<file path="config.mk">
export PLATFORM = asap7
export DESIGN_NAME = core_mem_arbiter
export DESIGN_NICKNAME = d
export VERILOG_FILES = /design/src/rtl/core_mem_arbiter.sv
export SDC_FILE = /design/constraint.sdc
export NUM_CORES = 1
export LEC_CHECK = 0
export BUFFER_PORTS_ARGS = -buffer_cell BUFx3_ASAP7_75t_R
export CAP_MARGIN = 20
export CORE_MARGIN = 1.5
export CORE_UTILIZATION = 57
export CORNER = WC
export DETAILED_ROUTE_END_ITERATION = 10
export GPL_TIMING_DRIVEN = 0
export PLACE_DENSITY = 0.92
export SYNTH_ARGS = -nofsm -noshare
export SYNTH_HDL_FRONTEND = slang
export SYNTH_SLANG_ARGS = --single-unit
</file>
<file path="constraint.sdc">
# times in ps, capacitances in fF
create_clock -name CLK -period 950 [get_ports CLK]
set_input_delay 47.5 -clock CLK [delete_from_list [all_inputs] [get_ports CLK]]
set_output_delay 47.5 -clock CLK [all_outputs]
set_load 10 [all_outputs]
</file>
<file path="src/rtl/core_mem_arbiter.sv">
// Shares one single-port memory between the fetch (I) and load/store (D) ports.
// Round-robin grant, one outstanding transaction, timeout completes with an error flag.
module core_mem_arbiter #(
    parameter int TIMEOUT_CYCLES = 255,
    parameter int CNT_W          = 8
) (
    input  logic        CLK,
    input  logic        RST,
    input  logic        I_REQ,
    input  logic [31:0] I_ADDR,
    output logic        I_ACK,
    output logic [31:0] I_RDATA,
    output logic        I_ERR,
    input  logic        D_REQ,
    input  logic        D_WE,
    input  logic [31:0] D_ADDR,
    input  logic [31:0] D_WDATA,
    input  logic [3:0]  D_BE,
    output logic        D_ACK,
    output logic [31:0] D_RDATA,
    output logic        D_ERR,
    output logic        M_REQ,
    output logic        M_WE,
    output logic [31:0] M_ADDR,
    output logic [31:0] M_WDATA,
    output logic [3:0]  M_BE,
    input  logic [31:0] M_RDATA,
    input  logic        M_VALID
);

    typedef enum logic [1:0] {
        ST_IDLE = 2'd0,
        ST_WAIT = 2'd1,
        ST_RESP = 2'd2
    } state_t;

    localparam logic [CNT_W-1:0] CNT_LAST = CNT_W'(TIMEOUT_CYCLES - 1);

    state_t            state_reg, state_next;
    logic              prio_d_reg, prio_d_next;
    logic              owner_d_reg, owner_d_next;
    logic [CNT_W-1:0]  cnt_reg, cnt_next;
    logic              m_req_reg, m_req_next;
    logic              m_we_reg, m_we_next;
    logic [31:0]       m_addr_reg, m_addr_next;
    logic [31:0]       m_wdata_reg, m_wdata_next;
    logic [3:0]        m_be_reg, m_be_next;
    logic              i_ack_reg, i_ack_next;
    logic [31:0]       i_rdata_reg, i_rdata_next;
    logic              i_err_reg, i_err_next;
    logic              d_ack_reg, d_ack_next;
    logic [31:0]       d_rdata_reg, d_rdata_next;
    logic              d_err_reg, d_err_next;

    logic grant_d;
    logic grant_i;
    logic timeout_hit;

    // D wins when it is alone or holds priority; I takes whatever is left.
    assign grant_d     = D_REQ && (!I_REQ || prio_d_reg);
    assign grant_i     = I_REQ && !grant_d;
    assign timeout_hit = (cnt_reg == CNT_LAST);

    always_ff @(posedge CLK) begin
        if (RST) begin
            state_reg   <= ST_IDLE;
            prio_d_reg  <= 1'b1;
            owner_d_reg <= 1'b0;
            cnt_reg     <= '0;
            m_req_reg   <= 1'b0;
            m_we_reg    <= 1'b0;
            m_addr_reg  <= '0;
            m_wdata_reg <= '0;
            m_be_reg    <= '0;
            i_ack_reg   <= 1'b0;
            i_rdata_reg <= '0;
            i_err_reg   <= 1'b0;
            d_ack_reg   <= 1'b0;
            d_rdata_reg <= '0;
            d_err_reg   <= 1'b0;
        end else begin
            state_reg   <= state_next;
            prio_d_reg  <= prio_d_next;
            owner_d_reg <= owner_d_next;
            cnt_reg     <= cnt_next;
            m_req_reg   <= m_req_next;
            m_we_reg    <= m_we_next;
            m_addr_reg  <= m_addr_next;
            m_wdata_reg <= m_wdata_next;
            m_be_reg    <= m_be_next;
            i_ack_reg   <= i_ack_next;
            i_rdata_reg <= i_rdata_next;
            i_err_reg   <= i_err_next;
            d_ack_reg   <= d_ack_next;
            d_rdata_reg <= d_rdata_next;
            d_err_reg   <= d_err_next;
        end
    end

    always_comb begin
        state_next   = state_reg;
        prio_d_next  = prio_d_reg;
        owner_d_next = owner_d_reg;
        cnt_next     = cnt_reg;
        m_req_next   = 1'b0;
        m_we_next    = m_we_reg;
        m_addr_next  = m_addr_reg;
        m_wdata_next = m_wdata_reg;
        m_be_next    = m_be_reg;
        i_ack_next   = 1'b0;
        i_rdata_next = i_rdata_reg;
        i_err_next   = i_err_reg;
        d_ack_next   = 1'b0;
        d_rdata_next = d_rdata_reg;
        d_err_next   = d_err_reg;

        case (state_reg)
            ST_IDLE: begin
                if (grant_d) begin
                    state_next   = ST_WAIT;
                    owner_d_next = 1'b1;
                    prio_d_next  = 1'b0;
                    cnt_next     = '0;
                    m_req_next   = 1'b1;
                    m_we_next    = D_WE;
                    m_addr_next  = D_ADDR;
                    m_wdata_next = D_WDATA;
                    m_be_next    = D_WE ? D_BE : 4'hF;
                end else if (grant_i) begin
                    state_next   = ST_WAIT;
                    owner_d_next = 1'b0;
                    prio_d_next  = 1'b1;
                    cnt_next     = '0;
                    m_req_next   = 1'b1;
                    m_we_next    = 1'b0;
                    m_addr_next  = I_ADDR;
                    m_wdata_next = '0;
                    m_be_next    = 4'hF;
                end
            end

            ST_WAIT: begin
                cnt_next = cnt_reg + CNT_W'(1);
                // A response landing on the last allowed cycle still counts as success.
                if (M_VALID || timeout_hit) begin
                    state_next = ST_RESP;
                    if (owner_d_reg) begin
                        d_ack_next = 1'b1;
                        d_err_next = !M_VALID;
                        if (!m_we_reg) begin
                            d_rdata_next = M_VALID ? M_RDATA : 32'd0;
                        end
                    end else begin
                        i_ack_next   = 1'b1;
                        i_err_next   = !M_VALID;
                        i_rdata_next = M_VALID ? M_RDATA : 32'd0;
                    end
                end
            end

            ST_RESP: begin
                cnt_next   = '0;
                state_next = ST_IDLE;
            end

            default: begin
                state_next = ST_IDLE;
            end
        endcase
    end

    assign I_ACK   = i_ack_reg;
    assign I_RDATA = i_rdata_reg;
    assign I_ERR   = i_err_reg;
    assign D_ACK   = d_ack_reg;
    assign D_RDATA = d_rdata_reg;
    assign D_ERR   = d_err_reg;
    assign M_REQ   = m_req_reg;
    assign M_WE    = m_we_reg;
    assign M_ADDR  = m_addr_reg;
    assign M_WDATA = m_wdata_reg;
    assign M_BE    = m_be_reg;

endmodule

</file>
### After elaboration in Yosys (flattened, before gate mapping)

Cells that the tools add are included.

* register bits: 150
* logic and storage cells: 68

* add/sub/neg operators: 1
* eq/ne operators: 5
* mux-type cells: 24
* bitwise gates (word level): 5
* reduce and logical (&&, ||, !) cells: 18

Operator list (number)
* $mux W32: 5
* $pmux W8 S3: 1
* $mux W8: 2
* $mux W4: 3
* $mux W1: 9
* $add A8 B1 Y8 const B: 1
* $eq A8 B8 Y1 const B: 1
* $mux W2: 3
* $reduce_and A2 Y1: 3
* $reduce_and A3 Y1: 2
* $not A1 Y1: 5
* $pmux W2 S2: 1
* $reduce_and A4 Y1: 1
* $logic_not A1 Y1: 3
* $ne A3 B3 Y1 const B: 1
* $reduce_bool A3 Y1: 1
* $reduce_or A3 Y1: 1
* $eq A2 B1 Y1 const B: 1
* $eq A2 B2 Y1 const B: 1
* $logic_and A1 B1 Y1: 2
* $logic_not A2 Y1: 1
* $logic_or A1 B1 Y1: 2
* $ne A2 B2 Y1 const B: 1
* $reduce_bool A2 Y1: 1
* $reduce_or A2 Y1: 1

### Depth between registers and ports, before layout

Gate-level depths: netlist (run 1).

* word-level depth: 8
* depth in mapped cells: 8
* depth with buffers taken out: 4

### Least setup slack after synthesis (run 1)

Ideal clock, no wire load.

* kind: reg2reg
* start point: register cnt_reg[3]
* end point: register i_rdata_reg[22] (netlist: I_RDATA[22])
* data arrival time: 380.5 ps
* data required time: 942.1 ps
* path slack: 561.5 ps
* stages on the path, launching flop included: 7
* path buffers: 2
* clock period less this slack: 388.5 ps
* cells stage by stage: DFFHQNx1 -> NOR3x2 -> AND5x2 -> NOR2x2 -> BUFx6f -> OA211x2 -> BUFx6f

* word-level cells in the longest chain between the ends: 3

RTL lines
* from (decl): line 42 `logic [CNT_W-1:0] cnt_reg, cnt_next;`
* from (signal assigned): line 85 `cnt_reg <= cnt_next;`
* $eq A8 B8 Y1: line 62 `assign timeout_hit = (cnt_reg == CNT_LAST);`
* $logic_or A1 B1 Y1: line 145 `if (M_VALID || timeout_hit) begin`
* $reduce_and A3 Y1 (no line)
* to (signal assigned): line 92 `i_rdata_reg <= i_rdata_next;`
* to (decl): line 49 `logic [31:0] i_rdata_reg, i_rdata_next;`

No other way between the ends.
A chain may end at the register's enable or synchronous reset.

### Worst setup path in the final report (run 1)

* start point: register state_reg[1]
* end point: register m_addr_reg[27] (netlist: M_ADDR[27])

* word-level cells in the longest chain between the ends: 2

RTL lines
* from (decl): line 39 `state_t state_reg, state_next;`
* from (signal assigned): line 82 `state_reg <= state_next;`
* $logic_not A2 Y1: line 117 `case (state_reg)`
* $reduce_and A2 Y1 (no line)
* to (signal assigned): line 88 `m_addr_reg <= m_addr_next;`
* to (decl): line 45 `logic [31:0] m_addr_reg, m_addr_next;`

No other way between the ends.

==> results of run 1 <==
[layout by cell type (no fill, tap or decap), drive strengths merged]
| cell type | synthesis | layout |
|---|---|---|
| AND2 | 68 | 68 |
| AND3 | 13 | 13 |
| AND4 | 3 | 3 |
| AND5 | 3 | 3 |
| AO21 | 124 | 124 |
| AO22 | 64 | 64 |
| AOI21 | 8 | 8 |
| AOI211 | 2 | 2 |
| AOI22 | 5 | 5 |
| AOI221 | 5 | 5 |
| BUF | 126 | 552 |
| CKINVDC | 0 | 1 |
| DFFHQN | 150 | 150 |
| INV | 147 | 157 |
| NAND2 | 14 | 14 |
| NOR2 | 5 | 5 |
| NOR3 | 2 | 2 |
| OA21 | 36 | 36 |
| OA211 | 62 | 62 |
| OAI21 | 1 | 1 |
| OAI22 | 1 | 1 |
| OR2 | 3 | 3 |
| OR3 | 11 | 11 |
| OR4 | 1 | 1 |
| OR5 | 6 | 6 |
[how the worst max path moves through the flow]
stage | start | depth (start not counted) | to | slack [ps]
4_1_cts | state_reg[1] | 7 | M_ADDR[28] | 515
2_1_floorplan | cnt_reg[3] | 6 | I_RDATA[22] | 562
3_5_place_dp | state_reg[0] | 6 | D_RDATA[14] | 526
3_3_place_gp | cnt_reg[3] | 6 | D_RDATA[4] | 532
5_1_grt | state_reg[1] | 7 | M_ADDR[27] | 484
6_report | state_reg[1] | 7 | M_ADDR[27] | 490
[tightest hold or removal path: stages]
cell and delay, ps:
BUFx2 24, BUFx3 25, AO22x1 27, AND2x2 28
[cell families (layout without fill, tap and decap cells)]
kind of cell,Yosys count,after routing,synth area share (%)
compound gates,308,308,30.4
flops,150,150,39.8
buf+inv,273,710,18.5
simple gates,129,129,11.3
[per-stage QoR]
stage,power [uW],hold WS (ps),setup slack [ps],area [um2],instances
finish,442,5.53,490,152,1397
CTS,436,0.393,515,151,1378
floorplan,255,59.3,562,110,860
global placement,285,87.5,532,137,1233
global route,450,-0.172,484,152,1397
detailed placement,287,88.7,526,137,1233
[per-layer routing]
| metal | up-vias | wire [um] | track usage (%) |
|---|---|---|---|
| M1 | 3679 | - | - |
| M2 | 5106 | 1030 | 25.9 |
| M3 | 937 | 1680 | 28.5 |
| M4 | 192 | 516 | 7.26 |
| M5 | 2 | 203 | 5.03 |
| M6 | 0 | 0 | 0 |
| M7 | - | 0 | 0 |
[power breakdown]
group / leakage [uW] / internal (uW) / switching (uW)
Clock: 0.111 / 83.2 / 64.4
Sequential: 0.395 / 161 / 3.34
Combinational: 1.94 / 55.8 / 72.4
[cell type report]
cell class                      count  area share, %
Clock inverter                     11          0.815
Multi-Input combinational cell    437           30.1
Clock buffer                       20           2.92
Inverter                          147           4.32
Buffer                            126           9.02
Sequential cell                   150           28.8
Timing Repair Buffer              406           22.1
Tap cell                          100           1.92
[timing repair]
action / 4_1_cts / 5_1_grt
endpoints found under the setup margin: 0 / 0
endpoints found under the hold margin: 80 / 19
hold buffers: 114 / 19
resized for setup: 0 / 0
==> impl_results.md, run 1 <==
- Status: completed
- Max Fclk: around 2200 MHz
- Net count of the mapped netlist: approximately 1000
- Period utilisation layout: 48.4%
- Layout cell share with drive strength beyond 1: a little under three fifths
- Cells after Synth: 860
- Arrival @ worst endpoint: 565 ps
- Worst-case clock skew: roughly 10 ps
- FP Rows: 50
- Die H: 16.9 um
- Worst flop-to-flop path startpoint: state_reg[1]
- CTS sink cnt: 150
- Seq/Total Area, Yosys: between 30% and 40%
- Slew HR: approximately 65%
- Yosys reg bits: 150
- Synth unique cells: 36
- HPWL reported at the end of detailed placement: approximately 2200 um
- Delay-heaviest family, CP: buffers and inverters
- Setup bufs post-CTS: 0
- Lkg Pwr: between 2 and 2.5 uW
- WHS Path Cells: 4
- WL/cell: about 2.5 um
- CTS Buf Count: 17
- Core Area: around 190 um2
- Multi-input gate area in the final layout: 45.8 um2
- Hold endpoint: M_WDATA[12]
- Filler cells: 730
- Tightest Pin Transition: 112 ps
- Max Cap Viol: 0
- Final hold vios: 0
- Die span in x: about 17 um
- Worst hold path type: input pin to register
- Starting density of the core: a little under 60%
- DRC violations left: 0
- Most common cell in the netlist: DFFHQNx1
- Fin crit period: 460 ps
- DIE AREA: about 290 um2
- Final setup viols: 0
- Slew Limit Fails: 0
- WL final: approximately 3400 um
- Area leader, netlist: DFFHQNx1
- Longest Clk Path Bufs: 2
- Reg area: around 44 um2
- Port Buf Inserts: between 200 and 300
- Critical path class: register to register
- Max VDD drop: between 1000 and 1500 uV
- Setup slack, reg-to-reg: 490 ps
- # diodes: 0
- Number of global-route vias before repair: about 9100
- Post-synthesis async set-or-reset flop share: 0%
- CP endpoint kind: register
- Gr ovfl total: 0
- Largest net degree at the start of global routing: 17
- Worst skew pair latency: between 100 and 150 ps
- Top cell by count, worst path: BUFx2
- CTS root buf: BUFx4
- Startpoint types: register
- Crit-path cells: AND2x2 > NAND2x1 > BUFx2 > BUFx2 > AO22x1 > OA21x2 > BUFx2
- Gr usage total: 13.7%
- Area of the mapped netlist: between 100 and 150 um2
- Worst EP required: around 1100 ps
- DRT iter0 DRCs: about 220
- Final core occ: around 80%
- Drt pass-1 iters: 4
- Syn avg cell area: about 0.13 um2
- ANT nets after route: 0
- Worst reg2reg path depth: 7
- CP Max Fanout: 10
- Hold_sp: D_WDATA[12]
- Routed vias: a little under 10000
- CTS tree: built
- Yosys top cell area share: around 40%
- Reg-to-Reg End: M_ADDR[27]
- Ranking of synthesized cells by area: DFFHQNx1 40%, AO21x1 9.9%, BUFx6f 8.0%
- H-tree depth: 4
- Worst Path Buf+Inv: 3
- Final GP Congestion: about 0.59
- RSZ-0062 raised after global routing: false
- Layout overhead on the synthesized area: 38.4%
- YS warnings: 1
- Cell at the slowest stage of the critical path: DFFHQNx1
- Synth Flop Type: DFFHQNx1
- I/O pins: 276
- CP max stage delay: ~100 ps
- Vias per cell: a little over 7
- TNS Setup: 0 ps
- Clock Pin Slew Worst Setup and Hold Paths: around 25 ps
- Final Net Count: 1423
- Top cells by count, synth: 150 x DFFHQNx1, 143 x INVx1, 124 x AO21x1
- First-pass GRT wire length: 4910 um
- Pwr/cell area: a little under 3000 nW/um2
Note: power is estimated with default switching activity, not from simulation.
==> inputs of run 2 (changes only) <==
- CORE_UTILIZATION: 57 -> 48
- PLACE_DENSITY: 0.92 -> 0.83
- clock period: 950 -> 380 ps (I/O delays scaled with it)
==> impl_results.md, run 2 (synthesized netlist as in run 1, its figures left out) <==
- Failing checks: negative setup slack
- Status: finished, violations left
- Port Buf Inserts: between 200 and 300
- Arrival @ worst endpoint: just under 500 ps
- Final Net Count: roughly 1600
- FP Rows: 55
- WL/cell: about 2.2 um
- Longest Clk Path Bufs: 2
- Filler cells: 877
- Dpl cells: roughly 1200
- CTS Buf Count: 17
- I/O pins: between 200 and 300
- Clock Pin Slew Worst Setup and Hold Paths: about 24 ps
- Layout overhead on the synthesized area: 53.0%
- DRT iter0 DRCs: ~200
- Core Area: about 220 um2
- DRC violations left: 0
- Slew Limit Fails: 0
- Period utilisation layout: 102%
- CP Max Fanout: 6
- Die H: around 18 um
- H-tree depth: 4
- Pwr/cell area: roughly 6800 nW/um2
- Tightest Pin Transition: just under 100 ps
- Fin worst setup slack: -8.34 ps
- CTS root buf: BUFx4
- Lkg Pwr: between 2 and 3 uW
- Combinational share of power: 30.9%
- Number of global-route vias before repair: roughly 9900
- WL final: between 3000 and 4000 um
- Most common cell after layout, fill and taps aside: BUFx2
- Psw: between 300 and 400 uW
- CTS sink cnt: 150
- Sw Ratio: 31.7%
- Max Cap Viol: 0
- Final GP Congestion: between 0.5 and 0.6
- Drt pass-1 iters: 4
- Leading cell types in the layout, fill and taps excluded: 364 x BUFx2, 285 x BUFx3, 150 x DFFHQNx1
- Internal: slightly below 800 uW
- Layout cell share with drive strength beyond 1: 62.9%
- Total chip power: 1140 uW
- Gr usage total: roughly an eighth
- Hold WS: roughly 6.6 ps
- Clock power frac: 33.2%
- Final cell count without fillers: roughly 1600
- CP endpoint kind: register
- Die span in x: about 18 um
- DP Area: between 100 and 150 um2
- Worst EP required: about 480 ps
- DIE AREA: approximately 330 um2
- Worst skew pair latency: between 100 and 150 ps
- Max Fclk: approximately 2600 MHz
- Final setup viols: 47
- Largest net degree at the start of global routing: 17
- RSZ-0062 raised after global routing: true
- Seq pwr share: ~36%
- Slew HR: slightly below 70%
- Startpoint types: register
- Max VDD drop: roughly 3500 uV
- First-pass GRT wire length: 5230 um
- Routed vias: approximately 11000
- CTS tree: built
- # diodes: 0
- Post-route cell area: roughly 170 um2
- Vias per cell: around 6.6
- ANT nets after route: 0
- Fin crit period: 388 ps
- Critical path class: register to register
- Final hold vios: 0
- Gr ovfl total: 0
- HPWL reported at the end of detailed placement: 2220 um
- Pre-CTS WS: -41.7 ps
- Worst hold path type: input pin to register
- Starting density of the core: 49.1%
- Worst-case clock skew: about 8.6 ps
-- run 2: path summary, 6_finish.rpt --
| path | endpoint | cells after the start | slack (ps) | start |
|---|---|---|---|---|
| setup / recovery | I_RDATA[29] | 6 | -8 | state_reg[0] |
| hold / removal | M_WDATA[7] | 5 | 7 | D_WDATA[7] |
| setup reg to reg | I_RDATA[29] | 6 | -8 | state_reg[0] |
| hold reg to reg | D_RDATA[10] | 1 | 92 | D_RDATA[10] |
-- run 2: power groups by stage --
stage / clock [uW] / combinational, uW / sequential, uW
finish: 379 / 353 / 411
global route: 390 / 363 / 411
CTS: 378 / 338 / 410
detailed placement: 0 / 292 / 422
global placement: 0 / 290 / 422
floorplan: 0 / 214 / 421
-- run 2: timing repair --
item,in CTS,in global routing
hold buffers,261,26
resized for setup,27,16
endpoints found under the hold margin,137,27
endpoints found under the setup margin,102,99
pin swaps,6,3
cloned,2,3
setup buffers,26,9
-- run 2: metrics by stage --
step | setup TNS, ps | util, %
after floorplan | -8.87 | -
after global placement | -2962 | 61.2
after detailed placement | -3044 | 61.2
after CTS | -0.530 | 74.0
after global routing | -399 | 75.1
final | -200 | 75.1
-- run 2: worst max-delay path, cell delays in order, from the launching register on --
cell and delay, ps:
DFFHQNx1 105, INVx2 33, AND4x2 80, BUFx2 53, AO21x1 33, OA211x2 40
BUFx6f 23
-- run 2: final cells by class --
class,count,area [um2],share of cell area [%]
clock inverter,11,2.04,1.21
sequential,150,43.7,26.0
timing repair buffer,599,47.9,28.5
buffer,121,13.9,8.26
clock buffer,21,4.52,2.69
tap,110,3.21,1.91
inverter,147,6.56,3.90
multi-input combinational,438,46.2,27.5
-- run 2: per-layer routing --
layer / global-route usage, % / vias to the layer above / routed length [um]
M2: 25.0 / 5387 / 1140
M3: 26.0 / 888 / 1720
M5: 4.01 / 2 / 176
M1: - / 4059 / -
M4: 6.47 / 169 / 511
M7: 0 / - / 0
M6: 0 / 0 / 0
==> inputs of run 3 (changes only) <==
- REMOVE_ABC_BUFFERS: not set -> 1
==> impl_results.md, run 3 (synthesized netlist as in run 1, its figures left out) <==
- Status: finished, violations left
- Failing checks: negative setup slack
- Final core occ: 72.2%
- Final GP Congestion: 0.601
- Max VDD drop: 3030 uV
- Hold WS: between 5 and 6 ps
- Lkg Pwr: roughly 2.4 uW
- Startpoint types: register
- Worst-case clock skew: approximately 8.9 ps
- Critical path class: register to register
- Slew Limit Fails: 0
- Multi-input gate area in the final layout: roughly 48 um2
- Filler cells: 830
- Tightest Pin Transition: approximately 130 ps
- Pwr/cell area: 7030 nW/um2
- WL/cell: between 2 and 3 um
- Arrival @ worst endpoint: 502 ps
- Final Net Count: approximately 1500
- CTS tree: built
- Crit-path cells: BUFx6f > OR4x2 > BUFx6f > AO21x1 > OA211x2
- DIE AREA: about 330 um2
- Layout cell share with drive strength beyond 1: 61.6%
- Delay-heaviest family, CP: flip-flops
- Worst EP required: ~490 ps
- Clock Pin Slew Worst Setup and Hold Paths: 26 ps
- Port Buf Inserts: between 200 and 300
- Worst Path Buf+Inv: 2
- Longest Clk Path Bufs: 2
- Max Fclk: about 2600 MHz
- Starting density of the core: around half
- Layout overhead on the synthesized area: 47.1%
- ANT nets after route: 0
- Number of global-route vias before repair: a little over 9000
- Vias per cell: 7.08
- Gr ovfl total: 0
- CP Max Fanout: 12
- Fin crit period: around 390 ps
- Worst skew pair latency: around 120 ps
- Largest net degree at the start of global routing: just under 80
- Drt pass-1 iters: 4
- H-tree depth: 4
- Max Cap Viol: 0
- CP max stage delay: 110 ps
- CTS root buf: BUFx4
- Worst hold path type: input pin to register
- # diodes: 0
- I/O pins: 276
- RSZ-0062 raised after global routing: true
- Final hold vios: 0
- Top cell by count, worst path: BUFx6f
- Die H: about 18 um
- Reg area: about 44 um2
- Pre-CTS WS: -129 ps
- Slew HR: about 59%
- HPWL reported at the end of detailed placement: 1950 um
- Total chip power: 1140 uW
- Leading cell types in the layout, fill and taps excluded: 338 x BUFx2, 283 x BUFx3, 146 x DFFHQNx1
- Most common cell after layout, fill and taps aside: BUFx2
- FP Rows: 55
- CTS sink cnt: 150
- Gr usage total: about an eighth
- First-pass GRT wire length: 5050 um
- Period utilisation layout: 102%
- TNS Setup: -106 ps
- CP endpoint kind: register
- Final setup viols: 40
- Fin worst setup slack: -6.96 ps
- DRT iter0 DRCs: 213
- Cell at the slowest stage of the critical path: DFFHQNx2
- DRC violations left: 0
- Routed vias: 10800
- Core Area: approximately 220 um2
- Die span in x: between 15 and 20 um
- WL final: about 3800 um
- CTS Buf Count: 17
==> run 3: worst paths after layout <==
| path | slack [ps] | from | endpoint | depth (start not counted) |
|---|---|---|---|---|
| worst min-delay path | 6 | M_RDATA[3] | I_RDATA[3] | 6 |
| worst min register to register | 91 | D_RDATA[3] | D_RDATA[3] | 1 |
| worst max-delay path | -7 | state_reg[0] | D_RDATA[19] | 5 |
| worst max register to register | -7 | state_reg[0] | D_RDATA[19] | 5 |
==> run 3: tightest hold or removal path, stage by stage <==
cell and delay, ps:
BUFx2 23, BUFx3 25, BUFx2 30, AOI22x1 16
BUFx2 27, AOI21x1 12
==> run 3: metrics by stage <==
| step | instances | cell area [um2] |
|---|---|---|
| after floorplan | 734 | 96.1 |
| after global placement | 1119 | 123 |
| after detailed placement | 1137 | 126 |
| after CTS | 1435 | 153 |
| after global routing | 1531 | 162 |
| final | 1531 | 162 |
==> run 3: per-layer routing <==
layer	vias up	wire [um]	track usage, %
M3	1139	1820	23.5
M5	2	117	2.64
M2	5630	1220	25.6
M7	-	0	0
M4	125	670	7.32
M6	0	0	0
M1	3942	-	-
==> run 3: timing repair <==
item,in CTS,in global routing
hold buffers,240,76
endpoints found under the setup margin,132,98
pin swaps,24,26
setup buffers,19,15
gates resized for setup,23,12
cloned,8,3
endpoints found under the hold margin,140,54
==> run 3: power breakdown <==
group / internal (uW) / switching, uW / total, uW
Combinational: 161 / 190 / 353
Sequential: 403 / 10.7 / 414
Clock: 217 / 153 / 370
Total: 780 / 354 / 1140
==> run 3: cell type report <==
type                    instances  share of cell area, %
clock inverters                 7                  0.505
inverters                     147                   4.11
well taps                     110                   1.99
clock buffers                  25                   3.05
multi-input cells             445                   29.5
repair buffers                647                   33.8
flip-flops and latches        150                   27.1
